`src/rtl/ahbl_cmd_master_if.sv`:
```
// ahbl_cmd_master_if: command / write-data / response handshakes plus the
// AHB-Lite initiator signals of ahbl_cmd_master, bundled as one interface.
// The master modport is the block's own view; slave is the environment's view
// (command source, response sink and the AHB-Lite slave).
interface ahbl_cmd_master_if #(
  parameter int AHB_AWIDTH = 32,
  parameter int LEN_W      = 4
);
  // command channel
  logic                  cmd_valid;
  logic                  cmd_ready;
  logic                  cmd_write;
  logic [AHB_AWIDTH-1:0] cmd_addr;
  logic [1:0]            cmd_size;
  logic [LEN_W-1:0]      cmd_len;
  // write-data channel
  logic                  wr_valid;
  logic                  wr_ready;
  logic [31:0]           wr_data;
  // response channel
  logic                  rsp_valid;
  logic                  rsp_ready;
  logic [31:0]           rsp_rdata;
  logic                  rsp_err;
  logic                  rsp_last;
  logic                  busy;
  // AHB-Lite
  logic [AHB_AWIDTH-1:0] HADDR;
  logic [1:0]            HTRANS;
  logic                  HWRITE;
  logic [2:0]            HSIZE;
  logic [2:0]            HBURST;
  logic [31:0]           HWDATA;
  logic [31:0]           HRDATA;
  logic                  HREADY;
  logic [1:0]            HRESP;

  modport master (
    input  cmd_valid, cmd_write, cmd_addr, cmd_size, cmd_len,
    input  wr_valid, wr_data, rsp_ready,
    input  HRDATA, HREADY, HRESP,
    output cmd_ready, wr_ready, rsp_valid, rsp_rdata, rsp_err, rsp_last, busy,
    output HADDR, HTRANS, HWRITE, HSIZE, HBURST, HWDATA
  );

  modport slave (
    output cmd_valid, cmd_write, cmd_addr, cmd_size, cmd_len,
    output wr_valid, wr_data, rsp_ready,
    output HRDATA, HREADY, HRESP,
    input  cmd_ready, wr_ready, rsp_valid, rsp_rdata, rsp_err, rsp_last, busy,
    input  HADDR, HTRANS, HWRITE, HSIZE, HBURST, HWDATA
  );
endinterface

```
`src/rtl/ahbl_cmd_master.sv`:
```
// ahbl_cmd_master: turns command/write-data/response handshakes into AHB-Lite
// single (NONSEQ/SINGLE) transfers, one outstanding at a time, 1..16 beats per
// command with an incrementing, wrapping address.
// Optional feature macro AHBL_CMD_MASTER_TIMEOUT_EN: wait-state timeout after
// TIMEOUT_CYCLES consecutive HREADY=0 cycles, plus a sticky timeout_flag port.
module ahbl_cmd_master #(
  parameter int AHB_AWIDTH = 32,
  parameter int AHB_DWIDTH = 32,
  parameter int LEN_W      = 4
`ifdef AHBL_CMD_MASTER_TIMEOUT_EN
  , parameter int TIMEOUT_CYCLES = 1024
`endif
) (
  input  logic HCLK,
  input  logic HRESETN,
`ifdef AHBL_CMD_MASTER_TIMEOUT_EN
  output logic timeout_flag,
`endif
  ahbl_cmd_master_if.master bus
);

  localparam logic [2:0] ST_IDLE  = 3'd0;
  localparam logic [2:0] ST_WDATA = 3'd1;
  localparam logic [2:0] ST_ADDR  = 3'd2;
  localparam logic [2:0] ST_DATA  = 3'd3;
  localparam logic [2:0] ST_RESP  = 3'd4;

  localparam logic [AHB_AWIDTH-1:0] ADDR_ONE = AHB_AWIDTH'(1'b1);
  localparam logic [LEN_W-1:0]      LEN_ONE  = LEN_W'(1'b1);
  localparam logic [LEN_W-1:0]      LEN_ZERO = LEN_W'(1'b0);

  // Illegal size or an address not aligned to the transfer size.
  function automatic logic misaligned(input logic [1:0] size, input logic [1:0] a);
    logic bad;
    case (size)
      2'd0:    bad = 1'b0;
      2'd1:    bad = a[0];
      2'd2:    bad = (a != 2'b00);
      default: bad = 1'b1;
    endcase
    return bad;
  endfunction

  // Copy right-justified write data onto every byte lane of its size.
  function automatic logic [31:0] lane_replicate(input logic [1:0] size, input logic [31:0] d);
    logic [31:0] r;
    case (size)
      2'd0:    r = {4{d[7:0]}};
      2'd1:    r = {2{d[15:0]}};
      default: r = d;
    endcase
    return r;
  endfunction

  // Pull the addressed lane out of HRDATA, right-justified and zero-extended.
  function automatic logic [31:0] lane_extract(input logic [1:0] size, input logic [1:0] a,
                                               input logic [31:0] d);
    logic [31:0] sh;
    logic [31:0] r;
    sh = d >> {a, 3'b000};
    case (size)
      2'd0:    r = {24'h000000, sh[7:0]};
      2'd1:    r = {16'h0000, sh[15:0]};
      default: r = d;
    endcase
    return r;
  endfunction

  logic [2:0]            state_q, state_d;
  logic [AHB_AWIDTH-1:0] addr_q, addr_d;
  logic [1:0]            size_q, size_d;
  logic                  write_q, write_d;
  logic [LEN_W-1:0]      rem_q, rem_d;
  logic [AHB_DWIDTH-1:0] wdata_q, wdata_d;
  logic [AHB_DWIDTH-1:0] rdata_q, rdata_d;
  logic                  err_q, err_d;

  logic                  cmd_ready_q;
  logic                  wr_ready_q;
  logic                  rsp_valid_q;
  logic                  rsp_last_q;
  logic                  busy_q;
  logic [1:0]            htrans_q;

  logic                  timeout_s;
  logic                  unused_hresp_s;

  assign unused_hresp_s = bus.HRESP[1];

`ifdef AHBL_CMD_MASTER_TIMEOUT_EN
  localparam int TO_W = $clog2(TIMEOUT_CYCLES + 1) + 1;
  localparam logic [TO_W-1:0] TO_LAST = TO_W'(TIMEOUT_CYCLES - 1);
  localparam logic [TO_W-1:0] TO_ONE  = TO_W'(1'b1);

  logic [TO_W-1:0] to_cnt_q;
  logic            timeout_flag_q;
  logic            stall_s;

  assign stall_s   = ((state_q == ST_ADDR) || (state_q == ST_DATA)) && !bus.HREADY;
  assign timeout_s = stall_s && (to_cnt_q == TO_LAST);

  // Count consecutive stalled bus cycles; remember any timeout until reset.
  always_ff @(posedge HCLK or negedge HRESETN) begin
    if (!HRESETN) begin
      to_cnt_q       <= {TO_W{1'b0}};
      timeout_flag_q <= 1'b0;
    end else begin
      if (stall_s && !timeout_s) begin
        to_cnt_q <= to_cnt_q + TO_ONE;
      end else begin
        to_cnt_q <= {TO_W{1'b0}};
      end
      if (timeout_s) begin
        timeout_flag_q <= 1'b1;
      end else begin
        timeout_flag_q <= timeout_flag_q;
      end
    end
  end

  assign timeout_flag = timeout_flag_q;
`else
  assign timeout_s = 1'b0;
`endif

  // Next-state and datapath decisions for one beat at a time.
  always_comb begin
    state_d = state_q;
    addr_d  = addr_q;
    size_d  = size_q;
    write_d = write_q;
    rem_d   = rem_q;
    wdata_d = wdata_q;
    rdata_d = rdata_q;
    err_d   = err_q;
    case (state_q)
      ST_IDLE: begin
        if (bus.cmd_valid && cmd_ready_q) begin
          addr_d  = bus.cmd_addr;
          size_d  = bus.cmd_size;
          write_d = bus.cmd_write;
          rem_d   = bus.cmd_len;
          rdata_d = {AHB_DWIDTH{1'b0}};
          if (misaligned(bus.cmd_size, bus.cmd_addr[1:0])) begin
            // rejected without touching the bus: single error response
            err_d   = 1'b1;
            rem_d   = LEN_ZERO;
            state_d = ST_RESP;
          end else if (bus.cmd_write) begin
            err_d   = 1'b0;
            state_d = ST_WDATA;
          end else begin
            err_d   = 1'b0;
            state_d = ST_ADDR;
          end
        end else begin
          state_d = ST_IDLE;
        end
      end
      ST_WDATA: begin
        if (bus.wr_valid && wr_ready_q) begin
          wdata_d = lane_replicate(size_q, bus.wr_data);
          state_d = ST_ADDR;
        end else begin
          state_d = ST_WDATA;
        end
      end
      ST_ADDR: begin
        if (bus.HREADY) begin
          state_d = ST_DATA;
        end else if (timeout_s) begin
          err_d   = 1'b1;
          rdata_d = {AHB_DWIDTH{1'b0}};
          state_d = ST_RESP;
        end else begin
          state_d = ST_ADDR;
        end
      end
      ST_DATA: begin
        // HREADY=0 with HRESP=ERROR is just the first error cycle: keep waiting
        if (bus.HREADY) begin
          err_d   = bus.HRESP[0];
          rdata_d = write_q ? {AHB_DWIDTH{1'b0}} : lane_extract(size_q, addr_q[1:0], bus.HRDATA);
          state_d = ST_RESP;
        end else if (timeout_s) begin
          err_d   = 1'b1;
          rdata_d = {AHB_DWIDTH{1'b0}};
          state_d = ST_RESP;
        end else begin
          state_d = ST_DATA;
        end
      end
      ST_RESP: begin
        if (bus.rsp_ready && rsp_valid_q) begin
          if (rsp_last_q) begin
            state_d = ST_IDLE;
          end else begin
            addr_d  = addr_q + (ADDR_ONE << size_q);
            rem_d   = rem_q - LEN_ONE;
            state_d = write_q ? ST_WDATA : ST_ADDR;
          end
        end else begin
          state_d = ST_RESP;
        end
      end
      default: begin
        state_d = ST_IDLE;
      end
    endcase
  end

  // State and per-command datapath registers.
  always_ff @(posedge HCLK or negedge HRESETN) begin
    if (!HRESETN) begin
      state_q <= ST_IDLE;
      addr_q  <= {AHB_AWIDTH{1'b0}};
      size_q  <= 2'b00;
      write_q <= 1'b0;
      rem_q   <= LEN_ZERO;
      wdata_q <= {AHB_DWIDTH{1'b0}};
      rdata_q <= {AHB_DWIDTH{1'b0}};
      err_q   <= 1'b0;
    end else begin
      state_q <= state_d;
      addr_q  <= addr_d;
      size_q  <= size_d;
      write_q <= write_d;
      rem_q   <= rem_d;
      wdata_q <= wdata_d;
      rdata_q <= rdata_d;
      err_q   <= err_d;
    end
  end

  // Handshake and HTRANS outputs registered from the next state, so they
  // line up with state_q and drop to zero the instant HRESETN asserts.
  always_ff @(posedge HCLK or negedge HRESETN) begin
    if (!HRESETN) begin
      cmd_ready_q <= 1'b0;
      wr_ready_q  <= 1'b0;
      rsp_valid_q <= 1'b0;
      rsp_last_q  <= 1'b0;
      busy_q      <= 1'b0;
      htrans_q    <= 2'b00;
    end else begin
      cmd_ready_q <= (state_d == ST_IDLE);
      wr_ready_q  <= (state_d == ST_WDATA);
      rsp_valid_q <= (state_d == ST_RESP);
      rsp_last_q  <= (state_d == ST_RESP) && ((rem_d == LEN_ZERO) || err_d);
      busy_q      <= (state_d != ST_IDLE);
      htrans_q    <= (state_d == ST_ADDR) ? 2'b10 : 2'b00;
    end
  end

  assign bus.cmd_ready = cmd_ready_q;
  assign bus.wr_ready  = wr_ready_q;
  assign bus.rsp_valid = rsp_valid_q;
  assign bus.rsp_rdata = rdata_q;
  assign bus.rsp_err   = err_q;
  assign bus.rsp_last  = rsp_last_q;
  assign bus.busy      = busy_q;
  assign bus.HADDR     = addr_q;
  assign bus.HTRANS    = htrans_q;
  assign bus.HWRITE    = write_q;
  assign bus.HSIZE     = {1'b0, size_q};
  assign bus.HBURST    = 3'b000;
  assign bus.HWDATA    = wdata_q;

endmodule

```
`src/flat_wrapper.sv`:
```
// flat-port wrapper written by rule: the top's interface ports become plain ports
module ahbl_cmd_master_flat 
#(
  parameter int AHB_AWIDTH = 32,
  parameter int AHB_DWIDTH = 32,
  parameter int LEN_W      = 4

)
  (HCLK, HRESETN, bus_cmd_valid, bus_cmd_write, bus_cmd_addr, bus_cmd_size, bus_cmd_len, bus_wr_valid, bus_wr_data, bus_rsp_ready, bus_HRDATA, bus_HREADY, bus_HRESP, bus_cmd_ready, bus_wr_ready, bus_rsp_valid, bus_rsp_rdata, bus_rsp_err, bus_rsp_last, bus_busy, bus_HADDR, bus_HTRANS, bus_HWRITE, bus_HSIZE, bus_HBURST, bus_HWDATA);
  ahbl_cmd_master_if #(.AHB_AWIDTH(AHB_AWIDTH), .LEN_W(LEN_W)) bus_i ();
  input  logic HCLK;
  input  logic HRESETN;
  input wire logic [$bits(bus_i.cmd_valid)-1:0] bus_cmd_valid;
  input wire logic [$bits(bus_i.cmd_write)-1:0] bus_cmd_write;
  input wire logic [$bits(bus_i.cmd_addr)-1:0] bus_cmd_addr;
  input wire logic [$bits(bus_i.cmd_size)-1:0] bus_cmd_size;
  input wire logic [$bits(bus_i.cmd_len)-1:0] bus_cmd_len;
  input wire logic [$bits(bus_i.wr_valid)-1:0] bus_wr_valid;
  input wire logic [$bits(bus_i.wr_data)-1:0] bus_wr_data;
  input wire logic [$bits(bus_i.rsp_ready)-1:0] bus_rsp_ready;
  input wire logic [$bits(bus_i.HRDATA)-1:0] bus_HRDATA;
  input wire logic [$bits(bus_i.HREADY)-1:0] bus_HREADY;
  input wire logic [$bits(bus_i.HRESP)-1:0] bus_HRESP;
  output wire logic [$bits(bus_i.cmd_ready)-1:0] bus_cmd_ready;
  output wire logic [$bits(bus_i.wr_ready)-1:0] bus_wr_ready;
  output wire logic [$bits(bus_i.rsp_valid)-1:0] bus_rsp_valid;
  output wire logic [$bits(bus_i.rsp_rdata)-1:0] bus_rsp_rdata;
  output wire logic [$bits(bus_i.rsp_err)-1:0] bus_rsp_err;
  output wire logic [$bits(bus_i.rsp_last)-1:0] bus_rsp_last;
  output wire logic [$bits(bus_i.busy)-1:0] bus_busy;
  output wire logic [$bits(bus_i.HADDR)-1:0] bus_HADDR;
  output wire logic [$bits(bus_i.HTRANS)-1:0] bus_HTRANS;
  output wire logic [$bits(bus_i.HWRITE)-1:0] bus_HWRITE;
  output wire logic [$bits(bus_i.HSIZE)-1:0] bus_HSIZE;
  output wire logic [$bits(bus_i.HBURST)-1:0] bus_HBURST;
  output wire logic [$bits(bus_i.HWDATA)-1:0] bus_HWDATA;
  assign bus_i.cmd_valid = bus_cmd_valid;
  assign bus_i.cmd_write = bus_cmd_write;
  assign bus_i.cmd_addr = bus_cmd_addr;
  assign bus_i.cmd_size = bus_cmd_size;
  assign bus_i.cmd_len = bus_cmd_len;
  assign bus_i.wr_valid = bus_wr_valid;
  assign bus_i.wr_data = bus_wr_data;
  assign bus_i.rsp_ready = bus_rsp_ready;
  assign bus_i.HRDATA = bus_HRDATA;
  assign bus_i.HREADY = bus_HREADY;
  assign bus_i.HRESP = bus_HRESP;
  assign bus_cmd_ready = bus_i.cmd_ready;
  assign bus_wr_ready = bus_i.wr_ready;
  assign bus_rsp_valid = bus_i.rsp_valid;
  assign bus_rsp_rdata = bus_i.rsp_rdata;
  assign bus_rsp_err = bus_i.rsp_err;
  assign bus_rsp_last = bus_i.rsp_last;
  assign bus_busy = bus_i.busy;
  assign bus_HADDR = bus_i.HADDR;
  assign bus_HTRANS = bus_i.HTRANS;
  assign bus_HWRITE = bus_i.HWRITE;
  assign bus_HSIZE = bus_i.HSIZE;
  assign bus_HBURST = bus_i.HBURST;
  assign bus_HWDATA = bus_i.HWDATA;
  ahbl_cmd_master #(.AHB_AWIDTH(AHB_AWIDTH), .AHB_DWIDTH(AHB_DWIDTH), .LEN_W(LEN_W)) u_core (.HCLK(HCLK), .HRESETN(HRESETN), .bus(bus_i));
endmodule
```
`config.mk`:
```
export PLATFORM = ihp-sg13g2
export DESIGN_NAME = ahbl_cmd_master_flat
export DESIGN_NICKNAME = d
export VERILOG_FILES = /design/src/rtl/ahbl_cmd_master_if.sv /design/src/rtl/ahbl_cmd_master.sv /design/src/flat_wrapper.sv
export SDC_FILE = /design/constraint.sdc
export NUM_CORES = 1
export LEC_CHECK = 0
export BUFFER_PORTS_ARGS = -buffer_cell sg13g2_buf_4
export CAP_MARGIN = 10
export CORE_ASPECT_RATIO = 1.5
export CORE_UTILIZATION = 40
export CTS_BUF_LIST = sg13g2_buf_16
export DETAILED_ROUTE_END_ITERATION = 12
export GPL_TIMING_DRIVEN = 0
export PLACE_DENSITY = 0.65
export SLEW_MARGIN = 40
export SYNTH_ARGS = -nofsm -noshare
export SYNTH_HDL_FRONTEND = slang
export SYNTH_SLANG_ARGS = --single-unit
```
`constraint.sdc`:
```
create_clock -name HCLK -period 1.65 [get_ports HCLK]
set_input_delay 0.33 -clock HCLK [delete_from_list [all_inputs] [get_ports HCLK]]
set_output_delay 0.33 -clock HCLK [all_outputs]
set_load 0.01 [all_outputs]
```
==> metrics.cfg, run 1 <==
[power]
swShare_pct=29.8
switchingPower_uw=3890
power_leakage_uw=0.843
ir_drop_uv=28800
p_per_area_mw_per_mm2=846
p_clk_share_pct=17.4
internal_power_uw=9190
p_seq_share_pct=45.1
combPwrFrac_pct=37.4

[timing]
relSlewSlack_pct=83.3
finalSetupViolations=0
drv_slew=0
fin_crit_sh_pct=95.8
max_freq_mhz=632
worst_pin_slew_ps=419
holdWs_ps=275
min_period_ps=1580
rsz0062_at_grt=false
hold_viol=0
fanout_violations=1
clock_skew_ps=17.6

[setup_path]
startpoint_type=register
cp_cell_sequence=buf_1 > buf_1 > nor2_1 > buf_1 > buf_1 > buf_1 > buf_1 > nor2b_1 > a21oi_1 > a21oi_1
reg2reg_depth=10
r2r-start=u_core.size_q[0]
cp-startpoint=u_core.size_q[0]
crit_required_ps=1750
rr_endpoint=u_core.bus.HWDATA[15]
worstPathMaxFanout=8
crit_top_cell=buf_1
slowest_stage=dfrbpq_1
cp.buffers_inverters=6
worst-endpoint-arrival_ps=1680
path_depth=10
critPathCapture=u_core.bus.HWDATA[15]
cp_top_family=buffers and inverters
r2r_slack_ps=70
worstSetupEndpointType=register
crit_type=register to register
cpPeakStageDelay_ps=210

[drt]
metal2_length_mm=17.1
first_pass_iters=4
dr_wl_metal3_mm=14.4
avgViaCountPerCell=6.24
wl_per_cell_um=32.5
drt-total-wl_mm=32.6
drt-initial-drc-count=513
num_vias=6249
drc=0
ant_nets=0
metal4_length_mm=1.12

[global_routing]
grt_remaining_overflow=0
grt_pass1_wl_mm=47.4
antenna_found_initial=0
grt_pass1_vias=6311
grt_max_degree=17
grt.total_usage_pct=10.6

[die]
die_w_um=170
n_tap_cell=0
die_h_um=238
ioPinCount=222
start_util_pct=40.8
core-area_sq_mm=0.0270
row_count=53
die_area_sq_mm=0.0406

[synthesis]
syn_area_per_cell_sq_um=15.7
yosys.area_share.simple_pct=20.5
yosysTopAreaCellShare_pct=49.8
synth_compound_area_share_pct=19.5
ys.flop_type=dfrbpq_1
synth.area.mux_share_pct=2.80
synthTopCellsByArea=dfrbpq_1, o21ai_1, a21oi_1
synth-xor-area-share_pct=0
synthCells=702
synth_comb_area_leader=simple AND/OR/NAND/NOR gates
syn_area_sq_mm=0.0110
ys_seq_area_share_pct=49.8
ys_ff_latch=112
yosys_warnings=1
synth_top_area_cell=dfrbpq_1
yosys.cell_types.count=36

[hold_path]
hold_depth=3
worstHoldPathType=primary input to register

[cts]
clockBufferDepth=2
clk_latency_ps=230
numCtsBuffers=17
cts.sinks=112
path_clk_slew_ps=30
cts_tree=built
h-tree-depth=4
root_buffer=buf_16

[run_status]
violations=max-fanout violations
status=finished, violations left

[layout]
area_growth_pct=40.3
n_antenna_cell=0
drive_gt1_share_pct=28.7
fin_util_pct=57.2
layout_common_cells=buf_4, dfrbpq_1, buf_1
layout.nets=1115
final_common_cell=buf_4

[placement]
gp_congestion=0.541
place_hpwl_mm=26.7
io_buffers=215

[flow_run]
max-cap-violations=0

through the flow:
| step | worst slack (ps) | total power, uW | setup TNS [ps] | instances | instance area, sq um |
|---|---|---|---|---|---|
| 2_1_floorplan | 356 | 8130 | 0 | 706 | 11000 |
| 3_5_place_dp | -292 | 10800 | -4520 | 979 | 14600 |
| 4_1_cts | 41.1 | 13100 | 0 | 999 | 15400 |
| 3_3_place_gp | 26.4 | 10500 | 0 | 921 | 14200 |
| 5_1_grt | 3.90 | 13800 | 0 | 1002 | 15500 |
| 6_report | 68.6 | 13100 | 0 | 1002 | 15500 |
power groups by stage:
stage / Sequential [uW] / Combinational, uW / Clock, uW
2_1_floorplan: 5990 / 2140 / 0
3_3_place_gp: 5910 / 4620 / 0
3_5_place_dp: 5920 / 4850 / 0
4_1_cts: 5900 / 4880 / 2310
5_1_grt: 6010 / 5350 / 2410
6_report: 5900 / 4900 / 2280
worst reg2reg max path: cells and delay by family, from the launching register on:
family / cells / stage delay, ps
DFF: 1 / 210
buffers and inverters: 6 / 990
AOI/OAI and AO/OA: 2 / 150
and+or+nand+nor: 2 / 150
what timing repair did:
action	CTS	global route
pin swaps	3	2
resized for setup	5	19
gates cloned	0	0
setup buffers	3	3
setup endpoints to repair	27	50
hold buffers	0	0
cell families (layout without fill, tap and decap cells):
family                 after synthesis  in the layout
DFF                                112            112
buffers and inverters              108            404
other                                1              5
AOI/OAI and AO/OA                  213            213
muxes                               17             17
and+or+nand+nor                    251            251
flip-flops by register name (all words and copies together) (netlist names):
signal                count
u_core.bus.HWRITE         1
u_core.bus.cmd_ready      1
u_core.state_q            2
u_core.size_q             2
u_core.bus.rsp_last       1
u_core.bus.rsp_err        1
u_core.bus.HTRANS         1
u_core.bus.wr_ready       1
u_core.bus.HADDR         32
u_core.bus.HWDATA        32
u_core.bus.rsp_rdata     32
u_core.bus.rsp_valid      1
u_core.rem_q              4
u_core.bus.busy           1
routing by layer:
layer / share of wire [%] / vias up / track usage [%]
Metal5: 0.064 / - / 0
Metal4: 3.4 / 4 / 0.0869
Metal3: 44 / 173 / 16.3
Metal2: 52 / 2926 / 27.1
Metal1: - / 3146 / -
Yosys cell counts, drive strengths merged, types with 17 or more instances:
cell type / number
nand2: 60
buf: 59
and2: 27
a22oi: 37
nor2: 61
mux2: 17
nand3: 28
inv: 49
o21ai: 74
a21oi: 70
dfrbpq: 112
layout make-up:
cell class                      count  area, sq um
Inverter                           49          269
Fill cell                        1475        11600
Timing Repair Buffer              279         3620
Multi-Input combinational cell    481         4720
Clock buffer                       17          771
Buffer                             59          555
Sequential cell                   112         5490
Tie cell                            5         36.3
worst min path at each step:
stage                                        start                  endpoint  slack [ps]
after floorplan           u_core.bus.rsp_rdata[10]  u_core.bus.rsp_rdata[10]         290
after global placement    u_core.bus.rsp_rdata[15]  u_core.bus.rsp_rdata[15]         280
after detailed placement  u_core.bus.rsp_rdata[11]  u_core.bus.rsp_rdata[11]         280
after CTS                          bus_cmd_size[1]          u_core.size_q[1]         250
after global routing              bus_cmd_addr[29]      u_core.bus.HADDR[29]         230
final                              bus_cmd_size[1]          u_core.size_q[1]         270
(Power assumes the default switching activity.)
==> inputs of run 2 (changes only) <==
clock period = 1.6 ns   (was 1.65 ns; I/O delays follow)
==> run 2 against run 1 <==
  * The run still ends with max-fanout violations unresolved
  * Worst setup slack gained 14 ps
  * Via count rose by 1.1%
  * Critical path depth unchanged
  * Sequential power increased by 3.4%
  * Power increased by 3.6%
  * Critical endpoint unchanged
  * Largest cell class unchanged
  * Largest power group unchanged
==> metrics.cfg, run 2 (same netlist as run 1, synthesis figures left out) <==
[global_routing]
grt_max_degree=17
antenna_found_initial=0
grt_pass1_wl_mm=47.4
grt_pass1_vias=6319
grt_remaining_overflow=0
grt.total_usage_pct=10.6

[setup_path]
crit_type=register to register
r2r-start=u_core.size_q[0]
r2r_slack_ps=80
worstPathMaxFanout=8
worstSetupEndpointType=register
startpoint_type=register
rr_endpoint=u_core.bus.HWDATA[15]
reg2reg_depth=10
worst-endpoint-arrival_ps=1620
crit_required_ps=1700

[timing]
min_period_ps=1520
fin_crit_sh_pct=94.8
hold_viol=0
drv_slew=0
fanout_violations=1
clock_skew_ps=17.6
fin_setup_tns_ps=0
relSlewSlack_pct=84.5
worst_pin_slew_ps=390
holdWs_ps=265
finalSetupViolations=0
max_freq_mhz=659
worst_slack_ps=82.5

[drt]
drt-total-wl_mm=32.7
ant_nets=0
drc=0
drt-initial-drc-count=439
num_vias=6319
dr_wl_metal3_mm=14.4
metal4_length_mm=1.23
avgViaCountPerCell=6.29
top_layer=Metal5
metal2_length_mm=17.0
wl_per_cell_um=32.5
first_pass_iters=4

[die]
start_util_pct=40.8
die_area_sq_mm=0.0406
die_h_um=238
die_w_um=170
ioPinCount=222
core-area_sq_mm=0.0270
n_tap_cell=0
row_count=53

[hold_path]
hold_depth=3
holdPathEnd=u_core.size_q[1]
worstHoldPathType=primary input to register
hp-start=bus_cmd_size[1]

[cts]
root_buffer=buf_16
cts.sinks=112
path_clk_slew_ps=30
clk_latency_ps=230
cts_tree=built
hold_buffers=0
h-tree-depth=4
clockBufferDepth=2
numCtsBuffers=17

[layout]
layout.nets=1117
final_common_cell=buf_4
fin_area_sq_mm=0.0155
multi_input_area_sq_mm=0.00472
final.fill_count=1476
area_growth_pct=40.8
n_antenna_cell=0
drive_gt1_share_pct=29.1
layout_common_cells=buf_4, dfrbpq_1, buf_1
regArea_sq_mm=0.00549

[run_status]
violations=max-fanout violations
status=finished, violations left

[power]
p_per_area_mw_per_mm2=874
power.total_uw=13600
power_leakage_uw=0.840
ir_drop_uv=10200

[placement]
dpl_cell_area_sq_mm=0.0146
dp_slack_ps=-332
io_buffers=215
place_hpwl_mm=26.7
gp_congestion=0.541

[flow_run]
max-cap-violations=0

-- run 2: cell types whose count changed in the layout (fill, tap and decap cells not counted) --
cell | previous run | this run
buf_4 | 221 | 224
buf_8 | 2 | 3
buf_2 | 27 | 25
dfrbpq_2 | 2 | 4
dfrbpq_1 | 110 | 108
-- run 2: cell type report --
cell class	instances	share of cell area, %
multi-input combinational	481	30.4
clock buffer	17	4.97
sequential	112	35.4
buffer	59	3.58
inverter	49	1.73
timing repair buffer	281	23.7
tie	5	0.234
-- run 2: critical path, cell delays in order, from the launching register on --
cell	delay, ps
dfrbpq_1	210
buf_1	130
buf_1	160
nor2_1	80
buf_1	110
buf_2	160
buf_1	150
buf_1	190
nor2b_1	70
a21oi_1	70
a21oi_1	80
-- run 2: worst max-delay path by stage --
stage                          from               endpoint  slack [ps]
2_1_floorplan  u_core.bus.HADDR[10]   u_core.bus.HADDR[31]         310
3_3_place_gp          bus_rsp_ready   u_core.bus.HADDR[17]         -10
3_5_place_dp          bus_rsp_ready   u_core.bus.HADDR[11]        -330
4_1_cts            u_core.size_q[0]   u_core.bus.HADDR[15]           3
5_1_grt            u_core.size_q[1]   u_core.bus.HADDR[15]        -0.8
6_report           u_core.size_q[0]  u_core.bus.HWDATA[15]          80
-- run 2: where the power goes --
group | internal (uW) | switching [uW]
logic | 2500 | 2610
registers | 5490 | 606
clock network | 1530 | 816
-- run 2: timing repair --
action                     in CTS  in global routing
pin swaps                       3                  4
setup buffers                   3                  5
resized for setup               7                 26
setup endpoints to repair      42                 67
-- run 2: metal layers --
| metal | vias up | global-route usage (%) |
|---|---|---|
| Metal1 | 3145 | - |
| Metal2 | 2991 | 27.1 |
| Metal3 | 179 | 16.3 |
| Metal4 | 4 | 0.0869 |
| Metal5 | - | 0 |
-- run 2: metrics by stage --
step	std cells	utilization [%]
after floorplan	706	-
after global placement	921	52.4
after detailed placement	979	54.0
after CTS	999	57.0
after global routing	1004	57.4
final	1004	57.4
==> inputs of run 3 (changes only) <==
CORE_ASPECT_RATIO = 1.2   (was 1.5)
HOLD_SLACK_MARGIN = 0.08   (was not set)
==> run 3 against run 2 <==
  * The run still ends with max-fanout violations unresolved
  * Sequential power hardly changed
  * Final cell count up 0.30%
  * Clock-buffer cell count unchanged
  * Design area is essentially flat
  * Combinational power down 0.8%
  * Clock skew down 11 ps
  * Maximum frequency up 0.83%
  * Die area is 0.47% lower
  * Power shrank 0.36%
  * First-iteration DRC count down 1.8%
  * Highest routed layer is now Metal4
==> metrics.cfg, run 3 (same netlist as run 1, synthesis figures left out) <==
[die]
die_h_um=217
n_tap_cell=0
die_w_um=186
ioPinCount=222
start_util_pct=41.0
row_count=47
core-area_sq_mm=0.0269
die_area_sq_mm=0.0404

[global_routing]
grt_pass1_wl_mm=47.8
grt_max_degree=17
grt.total_usage_pct=10.7
grt_pass1_vias=6529
antenna_found_initial=0
grt_remaining_overflow=0

[drt]
dr_wl_metal3_mm=15.0
drc=0
first_pass_iters=4
top_layer=Metal4
ant_nets=0
drt-total-wl_mm=32.8
num_vias=6311
metal4_length_mm=1.21
wl_per_cell_um=32.6
drt-initial-drc-count=431
metal2_length_mm=16.6
avgViaCountPerCell=6.27

[setup_path]
startpoint_type=register
cp_top_family=simple AND/OR/NAND/NOR gates
cp_cell_sequence=buf_8 > nand2_2 > a221oi_1 > buf_2 > buf_8 > and2_1 > buf_8 > buf_4 > and4_1 > nor3_1 > nor4_2
r2r_slack_ps=100
crit_required_ps=1680
crit_type=register to register
cp.buffers_inverters=5
worstSetupEndpointType=register
worst-endpoint-arrival_ps=1590
slowest_stage=dfrbpq_1
worstPathMaxFanout=8
crit_top_cell=buf_8
cpPeakStageDelay_ps=200

[layout]
layout_common_cells=buf_4, dfrbpq_1, buf_1
drive_gt1_share_pct=28.7
area_growth_pct=40.8
n_antenna_cell=0
post_layout_nonfiller_instances=1007
layout.nets=1120
final_common_cell=buf_4

[cts]
cts.sinks=112
path_clk_slew_ps=30
numCtsBuffers=17
cts_tree=built
clockBufferDepth=2
root_buffer=buf_16
h-tree-depth=4
clk_latency_ps=220

[power]
p_per_area_mw_per_mm2=871
power_leakage_uw=0.828
power.total_uw=13500
ir_drop_uv=9320

[run_status]
status=finished, violations left
violations=max-fanout violations

[timing]
max_freq_mhz=664
relSlewSlack_pct=85.1
min_period_ps=1500
hold_viol=0
holdWs_ps=268
drv_slew=0
fin_crit_sh_pct=94.1
clock_skew_ps=6.16
worst_pin_slew_ps=375
worst_slack_ps=95.0
finalSetupViolations=0
fanout_violations=1

[flow_run]
max-cap-violations=0

[placement]
place_hpwl_mm=26.5
io_buffers=215
dp.cells=979
dp_slack_ps=-302
gp_congestion=0.559

[hold_path]
worstHoldPathType=primary input to register

[run 3: routing by layer]
metal	track usage, %	vias up
Metal5	0	-
Metal4	0.351	0
Metal3	17.4	178
Metal2	25.7	2977
Metal1	-	3156
[run 3: cell type report]
| class | count | area [sq um] |
|---|---|---|
| Inverter | 49 | 269 |
| Fill cell | 1472 | 11400 |
| Timing Repair Buffer | 284 | 3670 |
| Tie cell | 5 | 36.3 |
| Buffer | 59 | 550 |
| Multi-Input combinational cell | 481 | 4710 |
| Clock buffer | 17 | 771 |
| Sequential cell | 112 | 5490 |
[run 3: tightest hold or removal path: cells and delay by family]
| family | cells | cell delay (ps) |
|---|---|---|
| buf+inv | 1 | 60 |
| simple gates | 1 | 30 |
| compound gates | 1 | 40 |
[run 3: timing repair]
item                       CTS  global route
hold buffers                 0             0
pin swaps                    3             5
setup buffers                3             8
resized for setup            8            18
setup endpoints to repair   38            53
[run 3: stage by stage]
| step | TNS (ps) | utilization, % | cell area [sq um] |
|---|---|---|---|
| final | 0 | 57.7 | 15500 |
| after detailed placement | -6730 | 54.3 | 14600 |
| after CTS | 0 | 57.3 | 15400 |
| after global placement | -1.75 | 52.7 | 14200 |
| after floorplan | 0 | - | 11000 |
| after global routing | -2.49 | 57.7 | 15500 |
[run 3: power breakdown]
part / switching [uW] / internal, uW / total, uW
registers: 600 / 5490 / 6090
logic: 2590 / 2490 / 5070
clock network: 809 / 1530 / 2340
total: 4000 / 9510 / 13500
[run 3: final timing paths]
| path | startpoint | end | cells after the start |
|---|---|---|---|
| max | u_core.bus.HADDR[1] | u_core.bus.HADDR[15] | 11 |
| max in group asynchronous | HRESETN | u_core.bus.HWDATA[26] | 4 |
| min reg2reg | u_core.bus.rsp_rdata[14] | u_core.bus.rsp_rdata[14] | 2 |
| min in group asynchronous | HRESETN | u_core.bus.rsp_err | 2 |
| min | bus_cmd_size[0] | u_core.size_q[0] | 3 |
| max reg2reg | u_core.bus.HADDR[1] | u_core.bus.HADDR[15] | 11 |
